$ cat src/rtl/tt_pkg.sv
// Shared types and helpers for the truth-table capture block.
package tt_pkg;

    typedef enum logic [1:0] {
        IDLE = 2'd0,
        CAP  = 2'd1,
        DONE = 2'd2
    } tt_state_t;

    localparam int unsigned TT_MAX = 64;

    function automatic int unsigned tt_depth(input int unsigned n);
        return 32'd1 << n;
    endfunction

endpackage

$ cat src/rtl/tt_cov_tracker.sv
// Coverage tracker: seen mask, first-write-wins table, all-seen and differing-duplicate detect.
module tt_cov_tracker
    import tt_pkg::*;
#(
    parameter int unsigned N_IN = 3,
    parameter int unsigned TT   = tt_depth(N_IN)
) (
    input  logic            clk,
    input  logic            reset,
    input  logic            clear,
    input  logic            wr_en,
    input  logic [N_IN-1:0] wr_idx,
    input  logic            wr_y,
    output logic [TT-1:0]   seen,
    output logic [TT-1:0]   tt,
    output logic [TT-1:0]   tt_nxt,
    output logic            all_seen_nxt,
    output logic            diff_hit
);

    logic [TT-1:0] seen_nxt;

    // Next-state values are exported so the top can register checks in step with done.
    always_comb begin
        tt_nxt   = tt;
        seen_nxt = seen;
        if (clear) begin
            tt_nxt   = '0;
            seen_nxt = '0;
        end else if (wr_en && !seen[wr_idx]) begin
            tt_nxt[wr_idx]   = wr_y;
            seen_nxt[wr_idx] = 1'b1;
        end
    end

    assign all_seen_nxt = &seen_nxt;
    assign diff_hit     = wr_en & seen[wr_idx] & (tt[wr_idx] != wr_y);

    always_ff @(posedge clk) begin
        if (reset) begin
            tt   <= '0;
            seen <= '0;
        end else begin
            tt   <= tt_nxt;
            seen <= seen_nxt;
        end
    end

endmodule

$ cat src/rtl/tt_capture.sv
// Truth-table capture top: FSM, sample counter, conflict flag.
// Optional expected-table compare enabled by `TT_EXPECT_CHECK_EN.
module tt_capture
    import tt_pkg::*;
#(
    parameter int unsigned N_IN  = 3,
    parameter int unsigned CNT_W = 8,
    parameter int unsigned TT    = tt_depth(N_IN)
) (
    input  logic             clk,
    input  logic             reset,
    input  logic             start,
    input  logic             smp_valid,
    input  logic [N_IN-1:0]  smp_in,
    input  logic             smp_y,
`ifdef TT_EXPECT_CHECK_EN
    input  logic [TT-1:0]    expect_tt,
    output logic [TT-1:0]    mismatch,
    output logic             pass,
`endif
    output logic             smp_ready,
    output logic [TT-1:0]    tt_out,
    output logic [TT-1:0]    seen,
    output logic             conflict,
    output logic             done,
    output logic             busy,
    output logic [CNT_W-1:0] smp_cnt
);

    tt_state_t     state, state_nxt;
    logic          accept;
    logic          all_seen_nxt;
    logic          diff_hit;
    logic [TT-1:0] tt_nxt;

    assign smp_ready = (state == CAP);
    assign busy      = (state == CAP);
    assign done      = (state == DONE);
    // start wins over a same-cycle sample.
    assign accept    = smp_valid & smp_ready & ~start;

    tt_cov_tracker #(
        .N_IN (N_IN),
        .TT   (TT)
    ) u_cov (
        .clk          (clk),
        .reset        (reset),
        .clear        (start),
        .wr_en        (accept),
        .wr_idx       (smp_in),
        .wr_y         (smp_y),
        .seen         (seen),
        .tt           (tt_out),
        .tt_nxt       (tt_nxt),
        .all_seen_nxt (all_seen_nxt),
        .diff_hit     (diff_hit)
    );

    always_comb begin
        state_nxt = state;
        case (state)
            IDLE:    if (start) state_nxt = CAP;
            CAP:     if (start) state_nxt = CAP;
                     else if (accept && all_seen_nxt) state_nxt = DONE;
            DONE:    if (start) state_nxt = CAP;
            default: state_nxt = IDLE;
        endcase
    end

    always_ff @(posedge clk) begin
        if (reset) begin
            state    <= IDLE;
            smp_cnt  <= '0;
            conflict <= 1'b0;
        end else begin
            state <= state_nxt;
            if (start) begin
                smp_cnt  <= '0;
                conflict <= 1'b0;
            end else if (accept) begin
                if (smp_cnt != '1) smp_cnt <= smp_cnt + 1'b1;
                if (diff_hit) conflict <= 1'b1;
            end
        end
    end

`ifdef TT_EXPECT_CHECK_EN
    // The final write can never be a conflict (its index was unseen), so conflict is current.
    always_ff @(posedge clk) begin
        if (reset) begin
            mismatch <= '0;
            pass     <= 1'b0;
        end else if (state_nxt == DONE) begin
            mismatch <= tt_nxt ^ expect_tt;
            pass     <= ((tt_nxt ^ expect_tt) == '0) & ~conflict;
        end else begin
            mismatch <= '0;
            pass     <= 1'b0;
        end
    end
`endif

endmodule
$ cat config.mk
export PLATFORM = asap7
export DESIGN_NAME = tt_capture
export DESIGN_NICKNAME = d
export VERILOG_FILES = /design/src/rtl/tt_pkg.sv /design/src/rtl/tt_cov_tracker.sv /design/src/rtl/tt_capture.sv
export SDC_FILE = /design/constraint.sdc
export NUM_CORES = 1
export LEC_CHECK = 0
export BUFFER_PORTS_ARGS = -buffer_cell BUFx2_ASAP7_75t_R
export CAP_MARGIN = 30
export CORE_MARGIN = 1
export CORE_UTILIZATION = 40
export CORNER = WC
export CTS_BUF_LIST = BUFx2_ASAP7_75t_R BUFx4_ASAP7_75t_R BUFx8_ASAP7_75t_R
export DETAILED_ROUTE_END_ITERATION = 8
export GPL_TIMING_DRIVEN = 0
export PLACE_DENSITY_LB_ADDON = 0.3
export SYNTH_ARGS = -nofsm -noshare
export SYNTH_HDL_FRONTEND = slang
export SYNTH_SLANG_ARGS = --single-unit
$ cat constraint.sdc
# times in ps, capacitances in fF
create_clock -name clk -period 605 [get_ports clk]
set_input_delay 30.25 -clock clk [delete_from_list [all_inputs] [get_ports clk]]
set_output_delay 30.25 -clock clk [all_outputs]
set_load 3 [all_outputs]
### Word-level counts from Yosys, hierarchy flattened

Index checks and enable logic that the tools add are counted.

| storage, ports and cells | value |
|---|---|
| flip-flop bits (word level) | 27 |
| logic and storage cells | 44 |
| output and inout port bits | 28 |
| bits of input ports | 8 |

| operators by class | value |
|---|---|
| eq/ne operators | 6 |
| bitwise gates (word level) | 6 |
| reduce and logical (&&, ||, !) cells | 11 |
| muxes and demuxes | 13 |
| add/sub/neg operators | 1 |
| $lt $le $gt $ge | 2 |

Operator list:

| cell | count |
|---|---|
| $mux W8 | 2 |
| $add A8 B1 Y8 const B | 1 |
| $bwmux W8 | 1 |
| $ne A8 B8 Y1 const B | 1 |
| $or A8 B8 Y8 | 1 |
| $reduce_and A8 Y1 | 1 |
| $bmux W1 S3 | 2 |
| $mux W2 | 3 |
| $reduce_and A2 Y1 | 3 |
| $and A1 B1 Y1 | 4 |
| $lt A3 B4 Y1 const B | 1 |
| $pmux W2 S2 | 1 |
| $reduce_or A2 Y1 | 2 |
| $demux W1 S3 | 1 |
| $ge A3 B1 Y1 const B | 1 |
| $logic_and A1 B1 Y1 | 3 |
| $mux W1 | 3 |
| $ne A3 B2 Y1 const B | 1 |
| $eq A2 B1 Y1 const B | 1 |
| $eq A2 B2 Y1 const B | 1 |
| $logic_not A2 Y1 | 1 |
| $ne A2 B1 Y1 const B | 1 |
| $logic_not A1 Y1 | 1 |
| $ne A1 B1 Y1 | 1 |
| $not A1 Y1 | 1 |

### Depth between registers and ports, before layout

Gate-level depths: netlist of the first run.

| depth | value |
|---|---|
| depth after elaboration | 12 |
| depth in mapped cells | 9 |
| gate-level depth less buffers | 7 |

### Cells and area by module

From an unflattened synthesis of the first run, not the netlist that was laid out.

| second synthesis, totals | value |
|---|---|
| cells, all modules | 208 |
| area, all modules | 24.742 sq um |

By module, submodules not included:

| module | instances | sequential area each (sq um) | cells an instance | area each (sq um) |
|---|---|---|---|---|
| tt_cov_tracker | 1 | 4.666 | 137 | 16.140 |
| tt_capture | 1 | 3.208 | 71 | 8.602 |

### Least setup slack after synthesis of the first run

OpenSTA, ideal clock, no wires.

| timing | value |
|---|---|
| kind | reg-to-reg |
| start point | register u_cov.seen[5] |
| end point | register state[0] |
| setup time | 8.2 ps |
| buffers on the path | 1 |
| stages on the path, launching flop included | 9 |
| arrival | 514.5 ps |
| period minus slack after synthesis | 522.7 ps |
| path slack | 82.3 ps |
| required time | 596.8 ps |
| cells stage by stage | DFFHQNx1 -> INVx1 -> AO21x1 -> AO221x1 -> OR5x1 -> AO22x1 -> OR5x1 -> AO32x1 -> BUFx3 |

| on the way | value |
|---|---|
| cells in the longest elaborated chain, start to end | 10 |
| elaborated cells between the ends (all ways) | 11 |
| those cells by class | eq/ne (1); mux (4); bitwise (1); reduce/logical (5) |

RTL lines:

| what | line | RTL |
|---|---|---|
| start, declared | tt_cov_tracker.sv:14 | `output logic [TT-1:0] seen,` |
| start signal, assigned | tt_cov_tracker.sv:45 | `seen <= seen_nxt;` |
| $bmux W1 S3 | tt_cov_tracker.sv:30 | `end else if (wr_en && !seen[wr_idx]) begin` |
| $mux W1 (not written as such) | tt_cov_tracker.sv:30 |  |
| $logic_not A1 Y1 | tt_cov_tracker.sv:30 |  |
| $logic_and A1 B1 Y1 | tt_cov_tracker.sv:30 |  |
| $mux W8 * | tt_cov_tracker.sv:30 |  |
| $mux W8 * | tt_cov_tracker.sv:27 | `if (clear) begin` |
| $reduce_and A8 Y1 * | tt_cov_tracker.sv:36 | `assign all_seen_nxt = &seen_nxt;` |
| $logic_and A1 B1 Y1 * | tt_capture.sv:64 | `else if (accept && all_seen_nxt) state_nxt = DONE;` |
| $ne A3 B2 Y1 (no source line) * | - |  |
| $reduce_and A2 Y1 (no source line) * | - |  |
| end signal, assigned | tt_capture.sv:76 | `state <= state_nxt;` |
| end, declared | tt_capture.sv:30 | `tt_state_t state, state_nxt;` |

Every way passes the cells marked *; elsewhere a longest branch is shown, timed or not. The select of a mux whose other input is x is not followed.
A chain may end at the register's enable or synchronous reset.

### Final worst setup path of the first run

| timing | value |
|---|---|
| start point | register u_cov.seen[4] |
| end point | register state[0] |

The elaborated chain is that of the path after synthesis.

==> flow_metrics.env, run 1 <==
export IMPL_yosysMostFrequentCell="INVx1"
export IMPL_p_leak_nw=351.9
export IMPL_crit_path_start_kind="flop"
export IMPL_yosysTopAreaCell="DFFHQNx1"
export IMPL_fmax_ghz=1.844
export IMPL_path_clk_slew_ps=75
export IMPL_grt_overflow_total=0
export IMPL_fin_tns_setup_ps=0
export IMPL_cp_max_fo=7
export IMPL_setup_viol=0
export IMPL_routabilityCongestion=0.4993
export IMPL_relSlewSlack_pct=71.13
export IMPL_skew_ps=8.025
export IMPL_tightest_slew_ps=92.37
export IMPL_synth_common_cells="INVx1 (32), DFFHQNx1 (27), BUFx2 (14), NAND2x1 (14)"
export IMPL_htree_levels=1
export IMPL_ant_nets=0
export IMPL_grt_setup_unrepaired="no"
export IMPL_drive_gt1_share_pct=40.55
export IMPL_cts_max_path_buffers=2
export IMPL_clk_latency_ps=78
export IMPL_grt_pass1_vias=1502
export IMPL_reg2reg_from="u_cov.seen[4]"
export IMPL_via_count=1589
export IMPL_die_h_microns=9.312
export IMPL_hpwl_microns=307.8
export IMPL_synth_top_cell_area_share_pct=36.81
export IMPL_synth_ff_latch_count=27
export IMPL_vdd_drop_max_mv=0.8720
export IMPL_cp_required_ps=697
export IMPL_ys_seq_area_share_pct=36.81
export IMPL_hp_class="in -> reg"
export IMPL_yosys_area_share_simple_pct=26.11
export IMPL_netlist_instances=181
export IMPL_synth_adder_area_share_pct=0
export IMPL_min_path_cells=4
export IMPL_cts_sinks=27
export IMPL_initial_core_util_pct=42.11
export IMPL_cts_resized=0
export IMPL_p_sw_mw=0.01794
export IMPL_min_delay_start="reset"
export IMPL_critical_path_arrival_ps=634
export IMPL_synth_comb_area_leader="simple AND/OR/NAND/NOR gates"
export IMPL_worstSetupPathType="reg -> reg"
export IMPL_wl_per_cell_microns=1.420
export IMPL_pwr_share_clk_pct=26.0
export IMPL_synth_net_count=189
export IMPL_drc=0
export IMPL_cts_tree="built"
export IMPL_yosys_top_cells_area="DFFHQNx1 (37%), INVx1 (6.5%), NAND2x1 (5.7%)"
export IMPL_end_kind="flop"
export IMPL_async_reset_ff_share_pct=0
export IMPL_min_period_ps=542.4
export IMPL_io_buffers=31
export IMPL_powerDensity_nw_per_um2=2685
export IMPL_status="finished clean"
export IMPL_core_area_sq_um=50.80
export IMPL_clockRootBuffer="BUFx2"
export IMPL_synth_xor_area_share_pct=2.999
export IMPL_grt_pass1_wl_microns=640
export IMPL_drt_pass1_iterations=3
export IMPL_viasPerCell=5.907
export IMPL_grt_util_all_layers_pct=5.580
export IMPL_antennaDiodeCount=0
export IMPL_post_route_util_pct=50.29
export IMPL_post_route_period_util_pct=89.66
export IMPL_max_cap_violations=0
export IMPL_placementRows=26
export IMPL_area_growth_pct=19.43
export IMPL_drtIter0Drc=52
export IMPL_design_area_sq_um=25.54
export IMPL_synthFlopType="DFFHQNx1"
export IMPL_die_x_microns=9.312
export IMPL_rr_worst_depth=8
export IMPL_cts_made_buffers=3
export IMPL_grt_max_degree=17
export IMPL_layout_nets=226
export IMPL_postPlaceCellArea_sq_um=25.17
export IMPL_drt_total_wl_microns=382
export IMPL_r2r_end="state[0]"
export IMPL_power_frac_seq_pct=61.4
export IMPL_synth_avg_cell_area_sq_um=0.1182
export IMPL_comb_power_share_pct=12.6
export IMPL_ios=36
export IMPL_ys_warn_count=1
export IMPL_synthDistinctLibCells=26
export IMPL_r2r_slack_ps=63
export IMPL_synth_compound_area_share_pct=19.43
export IMPL_hold_end="state[0]"
export IMPL_intPower_mw=0.05030
export IMPL_dieArea_sq_um=86.71
export IMPL_hold_viol=0
export IMPL_finalMaxSlewViolations=0
export IMPL_switching_share_pct=26.16
export IMPL_syn_area_sq_um=21.39
-- worst max-delay path by stage --
stage	start	to	slack (ps)	cells after the start
3_3_place_gp	u_cov.seen[4]	state[0]	63	8
5_1_grt	u_cov.seen[4]	state[0]	54	8
6_report	u_cov.seen[4]	state[0]	63	8
4_1_cts	u_cov.seen[4]	state[0]	62	8
3_5_place_dp	u_cov.seen[4]	state[0]	64	8
2_1_floorplan	u_cov.seen[5]	state[0]	82	8
-- flip-flops by register name, indices dropped and copies added, names as in the netlist --
signal and cells:
state 2, u_cov.seen 8, smp_cnt 8, conflict 1, u_cov.tt 8
-- power groups by stage --
stage / sequential [mW] / combinational, mW / clock, mW
after floorplan: 0.0438 / 0.00696 / 0
after global placement: 0.0438 / 0.00860 / 0
after detailed placement: 0.0438 / 0.00861 / 0
after CTS: 0.0421 / 0.00871 / 0.0183
after global routing: 0.0422 / 0.00910 / 0.0196
final: 0.0421 / 0.00866 / 0.0178
-- cell families (layout without fill, tap and decap cells) --
family / after synthesis / after routing
AOI/OAI and AO/OA: 36 / 36
xor gates and xnor gates: 4 / 4
buffers and inverters: 53 / 89
DFF: 27 / 27
and+or+nand+nor: 61 / 61
-- stage by stage --
step	worst slack (ps)	cells	hold slack [ps]	power, mW
floorplan	82.27	181	65.29	0.05077
finish	62.58	269	12.14	0.06860
global route	53.63	269	8.691	0.07095
detailed placement	63.90	264	85.29	0.05245
CTS	62.39	269	9.935	0.06916
global placement	63.36	264	83.79	0.05244
-- worst max-delay path, stage by stage, from the launching register on --
cell	delay, ps
DFFHQNx1	113
NOR2x1	28
AO21x1	35
AO221x1	68
OR5x1	99
AO22x1	53
OR5x1	78
AO32x1	53
BUFx3	28
-- layer usage --
metal	routed length [microns]	track usage (%)	share of wire, %
M7	0	0	0
M3	171	10.35	45
M5	15	1.713	3.9
M2	166	13.00	43
M6	0	0	0
M4	29	2.250	7.6
-- layout by cell type, fill, tap and decap left out, types with 3 or more instances in the layout --
master,count
BUFx2,49
INVx1,32
OAI21x1,4
OA21x2,4
DFFHQNx1,27
OR5x1,4
NAND2x1,14
AND3x1,6
AOI21x1,9
OA211x2,8
AND2x2,10
XNOR2x2,4
OR4x1,8
OR3x1,10
BUFx6f,3
AO22x1,3
OR2x2,3
NOR2x1,5
AO21x1,4
-- area by class of cell --
cell class	instances	area, sq um
Fill cell	300	25.25
Multi-Input combinational cell	101	10.38
Sequential cell	27	7.873
Timing Repair Buffer	32	2.333
Inverter	35	1.589
Buffer	18	1.545
Tap cell	52	1.516
Clock buffer	3	0.2187
Clock inverter	1	0.08748
-- what timing repair did --
action	CTS	global route
setup buffers	0	0
hold buffers	1	0
endpoints found under the hold margin	1	0
(Power assumes the default switching activity.)
==> run 2: changes to the inputs <==
Settings changed: CORE_UTILIZATION 40 to 50, GPL_TIMING_DRIVEN 0 to unset.
==> run 2 against run 1 <==
  * First-iteration DRC count grew 15%
  * Routed wire length grew 3.9%
  * Design area shrank 5.3%
  * Global-route usage grew 1.6 points
  * Combinational power shrank 11%
  * Sequential power is essentially flat
  * Highest routed layer unchanged
==> flow_metrics.env, run 2 (synthesized netlist as in run 1, its figures left out) <==
export IMPL_critical_path_arrival_ps=629
export IMPL_grt_pass1_wl_microns=655
export IMPL_cts_made_buffers=3
export IMPL_htree_levels=1
export IMPL_via_count=1569
export IMPL_antennaDiodeCount=0
export IMPL_max_cap_violations=0
export IMPL_grt_overflow_total=0
export IMPL_top_regs="smp_cnt: 8 flops, u_cov.seen: 8 flops, u_cov.tt: 8 flops"
export IMPL_relSlewSlack_pct=51.21
export IMPL_setup_viol=0
export IMPL_final_common_cell="BUFx2"
export IMPL_layout_nets=213
export IMPL_cpMostUsedCell="OR5x1"
export IMPL_core_area_sq_um=40.24
export IMPL_clk_latency_ps=78
export IMPL_cts_sinks=27
export IMPL_grt_max_degree=17
export IMPL_initial_core_util_pct=53.15
export IMPL_hp_class="in -> reg"
export IMPL_dieArea_sq_um=72.93
export IMPL_post_route_period_util_pct=90.09
export IMPL_hold_slack_ps=7.039
export IMPL_grt_pass1_vias=1555
export IMPL_top_layer="M5"
export IMPL_place_inst=244
export IMPL_drc=0
export IMPL_mostFrequentLayoutCells="BUFx2 (40), INVx1 (32), DFFHQNx1 (27), NAND2x1 (14)"
export IMPL_p_leak_nw=322.5
export IMPL_crit_path_start_kind="flop"
export IMPL_clockRootBuffer="BUFx2"
export IMPL_ios=36
export IMPL_cp_required_ps=689
export IMPL_vdd_drop_max_mv=1.113
export IMPL_powerDensity_nw_per_um2=2791
export IMPL_tightest_slew_ps=156.1
export IMPL_drt_pass1_iterations=2
export IMPL_max_stage_delay_ps=112
export IMPL_io_buffers=35
export IMPL_wl_m4_microns=30
export IMPL_cpMaxStageDelayCell="DFFHQNx1"
export IMPL_cts_setup_buffers=0
export IMPL_cts_max_path_buffers=2
export IMPL_fill_cells=225
export IMPL_fin_cells=250
export IMPL_wl_per_cell_microns=1.588
export IMPL_fmax_ghz=1.835
export IMPL_drt_total_wl_microns=397
export IMPL_hpwl_microns=318.2
export IMPL_grt_util_all_layers_pct=7.132
export IMPL_cts_tree="built"
export IMPL_p_total_mw=0.06751
export IMPL_ant_nets=0
export IMPL_fin_tns_setup_ps=0
export IMPL_drive_gt1_share_pct=36.76
export IMPL_worstSetupPathType="reg -> reg"
export IMPL_m3WireLength_microns=192
export IMPL_hold_viol=0
export IMPL_path_cells="NOR2x1 -> AO21x1 -> AO221x1 -> OR5x1 -> AO22x1 -> OR5x1 -> AO32x1 -> BUFx2"
export IMPL_skew_ps=9.444
export IMPL_die_h_microns=8.540
export IMPL_drtIter0Drc=60
export IMPL_path_clk_slew_ps=76
export IMPL_area_growth_pct=13.09
export IMPL_placementRows=23
export IMPL_min_period_ps=545.0
export IMPL_end_kind="flop"
export IMPL_die_x_microns=8.540
export IMPL_status="finished clean"
export IMPL_finalMaxSlewViolations=0
export IMPL_routabilityCongestion=0.5142
export IMPL_viasPerCell=6.276
export IMPL_m2_length_microns=147
export IMPL_grt_setup_unrepaired="no"
export IMPL_cp_max_fo=7
-- run 2: changes by cell type in the layout (fill, tap and decap cells not counted), sizes merged --
| cell | change |
|---|---|
| BUF | -13 |
-- run 2: layer usage --
layer	track usage [%]	vias to the layer above
M7	0	-
M6	0	0
M5	3.100	0
M4	2.009	27
M3	14.60	96
M2	15.04	808
M1	-	638
-- run 2: worst paths after layout --
path | start | endpoint | slack [ps] | cells past startpoint
worst max-delay path | u_cov.seen[4] | state[0] | 60 | 8
worst min-delay path | smp_y | u_cov.tt[2] | 7 | 2
worst max register to register | u_cov.seen[4] | state[0] | 60 | 8
worst min register to register | u_cov.seen[6] | u_cov.seen[6] | 83 | 1
-- run 2: repair_timing --
action	4_1_cts	5_1_grt
hold endpoints to repair	1	0
endpoints found under the setup margin	0	0
resized for setup	0	0
hold buffers	2	0
-- run 2: per-stage QoR --
stage               instance area (sq um)  setup WS, ps  utilization, %
CTS                                 24.19         59.43           60.11
detailed placement                  23.74         88.62           58.99
finish                              24.19         59.98           60.11
global placement                    23.74         99.95           58.99
floorplan                           21.39         82.27               -
global route                        24.19         47.64           60.11
-- run 2: worst max-delay path, delay by kind of cell (launching register included) --
family | cells | cell delay, ps
AOI/OAI and AO/OA | 4 | 207
and+or+nand+nor | 3 | 203
buffers and inverters | 1 | 29
DFF | 1 | 112
-- run 2: report_power, final --
| part | total (mW) | switching (mW) | internal [mW] |
|---|---|---|---|
| Sequential | 0.0421 | 0.000342 | 0.0417 |
| Combinational | 0.00768 | 0.00447 | 0.00296 |
| Clock | 0.0177 | 0.0129 | 0.00480 |
| Total | 0.0675 | 0.0177 | 0.0495 |
-- run 2: layout make-up --
| class | instances | area, sq um | area share (%) |
|---|---|---|---|
| multi-input combinational | 101 | 10.38 | 42.92 |
| clock inverter | 1 | 0.08748 | 0.3617 |
| timing repair buffer | 37 | 2.697 | 11.15 |
| sequential | 27 | 7.873 | 32.55 |
| inverter | 35 | 1.589 | 6.570 |
| tap | 46 | 1.341 | 5.546 |
| clock buffer | 3 | 0.2187 | 0.9042 |
==> run 3: changes to the inputs <==
Settings changed: GPL_TIMING_DRIVEN set to 0.
==> run 3 against run 2 <==
  * Final cell count increased by 5.2%
  * Critical path depth unchanged
  * Die area stayed put
  * Clock power decreased by 5%
  * Combinational power is 13% higher
  * Flip-flop and latch count unchanged
  * Via count is 2.2% higher
  * Clock skew fell by 0.49 ps
  * Global-route usage decreased by 0.41 points
  * Core utilization grew 2.9 points
  * Design area is 4.8% higher
  * Critical endpoint unchanged
==> flow_metrics.env, run 3 (synthesized netlist as in run 1, its figures left out) <==
export IMPL_fmax_ghz=1.830
export IMPL_layout_nets=226
export IMPL_htree_levels=1
export IMPL_drtIter0Drc=30
export IMPL_skew_ps=8.958
export IMPL_drt_pass1_iterations=2
export IMPL_critical_path_startpoint="u_cov.seen[4]"
export IMPL_via_count=1604
export IMPL_hold_end="state[0]"
export IMPL_end_kind="flop"
export IMPL_min_period_ps=546.5
export IMPL_max_cap_violations=0
export IMPL_crit_path_start_kind="flop"
export IMPL_grt_pass1_vias=1478
export IMPL_design_area_sq_um=25.34
export IMPL_placementRows=23
export IMPL_vdd_drop_max_mv=1.051
export IMPL_p_leak_nw=351.2
export IMPL_mostFrequentLayoutCells="BUFx2 (49), INVx1 (32), DFFHQNx1 (27), NAND2x1 (14)"
export IMPL_area_growth_pct=18.47
export IMPL_dieArea_sq_um=72.93
export IMPL_cts_sinks=27
export IMPL_hp_class="in -> reg"
export IMPL_clk_latency_ps=77
export IMPL_worstSetupPathType="reg -> reg"
export IMPL_cp_required_ps=689
export IMPL_fin_tns_setup_ps=0
export IMPL_drc=0
export IMPL_grt_max_degree=16
export IMPL_hpwl_microns=298.8
export IMPL_cp_max_fo=7
export IMPL_reg2reg_from="u_cov.seen[4]"
export IMPL_tightest_slew_ps=91.05
export IMPL_die_x_microns=8.540
export IMPL_cts_tree="built"
export IMPL_fin_cells=263
export IMPL_fill_cells=237
export IMPL_grt_pass1_wl_microns=611
export IMPL_die_h_microns=8.540
export IMPL_setup_viol=0
export IMPL_ios=36
export IMPL_relSlewSlack_pct=71.55
export IMPL_min_path_cells=4
export IMPL_io_buffers=31
export IMPL_ant_nets=0
export IMPL_hold_viol=0
export IMPL_path_clk_slew_ps=74
export IMPL_post_route_period_util_pct=90.34
export IMPL_grt_setup_unrepaired="no"
export IMPL_core_area_sq_um=40.24
export IMPL_powerDensity_nw_per_um2=2672
export IMPL_drt_total_wl_microns=381
export IMPL_cts_made_buffers=3
export IMPL_min_delay_start="reset"
export IMPL_cts_max_path_buffers=2
export IMPL_place_inst=258
export IMPL_rr_worst_depth=8
export IMPL_initial_core_util_pct=53.15
export IMPL_drive_gt1_share_pct=40.55
export IMPL_finalMaxSlewViolations=0
export IMPL_viasPerCell=6.099
export IMPL_grt_util_all_layers_pct=6.726
export IMPL_postPlaceCellArea_sq_um=24.99
export IMPL_r2r_end="state[0]"
export IMPL_wl_per_cell_microns=1.449
export IMPL_critical_path_arrival_ps=631
export IMPL_routabilityCongestion=0.5017
export IMPL_r2r_slack_ps=58
export IMPL_status="finished clean"
export IMPL_antennaDiodeCount=0
export IMPL_clockRootBuffer="BUFx2"
export IMPL_top_regs="smp_cnt: 8 flops, u_cov.seen: 8 flops, u_cov.tt: 8 flops"
export IMPL_grt_overflow_total=0
export IMPL_final_common_cell="BUFx2"
## run 3: changes by cell type in the layout (fill, tap and decap cells not counted)
cell    before  now
BUFx2       40   49
BUFx6f       0    3
BUFx3        0    1
INVx2        2    3
INVx4        1    0
## run 3: report_power, final
part	internal [mW]	leakage, nW	switching, mW
combinational	0.00377	279	0.00462
sequential	0.0417	68.2	0.000332
clock	0.00441	3.54	0.0125
## run 3: area by class of cell
| cell class | count | area (sq um) | area share [%] |
|---|---|---|---|
| inverter | 35 | 1.589 | 6.272 |
| clock inverter | 1 | 0.05832 | 0.2301 |
| timing repair buffer | 32 | 2.333 | 9.206 |
| clock buffer | 3 | 0.2187 | 0.8631 |
| sequential | 27 | 7.873 | 31.07 |
| tap | 46 | 1.341 | 5.293 |
| multi-input combinational | 101 | 10.38 | 40.97 |
| buffer | 18 | 1.545 | 6.099 |
## run 3: worst max path at each step
stage          endpoint  depth (start not counted)
2_1_floorplan  state[0]                          8
3_3_place_gp   state[0]                          8
3_5_place_dp   state[0]                          8
4_1_cts        state[0]                          8
5_1_grt        state[0]                          8
6_report       state[0]                          8
## run 3: timing repair
item                                   CTS  global route
endpoints found under the hold margin    0             1
setup buffers                            0             0
gates resized for setup                  0             0
hold buffers                             0             1
## run 3: metrics by stage
step           setup slack (ps)  total power [mW]  hold slack [ps]  utilization [%]
2_1_floorplan             82.27           0.05077            65.29                -
3_5_place_dp              64.96           0.05236            86.21            62.10
5_1_grt                   44.91           0.06959            11.04            62.97
6_report                  58.46           0.06771            15.13            62.97
3_3_place_gp              66.21           0.05235            83.69            62.10
4_1_cts                   56.63           0.06798            2.519            62.79
## run 3: routing by layer
layer / wire length (microns) / vias up / global-route usage (%)
M1: - / 664 / -
M2: 146 / 828 / 14.52
M3: 175 / 86 / 12.91
M4: 37 / 26 / 2.719
M5: 21 / 0 / 2.852
M6: 0 / 0 / 0
M7: 0 / - / 0
## run 3: worst max-delay path, stage by stage, from the launching register on
cell and delay, ps:
DFFHQNx1 111, NOR2x1 28, AO21x1 35, AO221x1 68, OR5x1 100, AO22x1 52
OR5x1 78, AO32x1 53, BUFx3 28
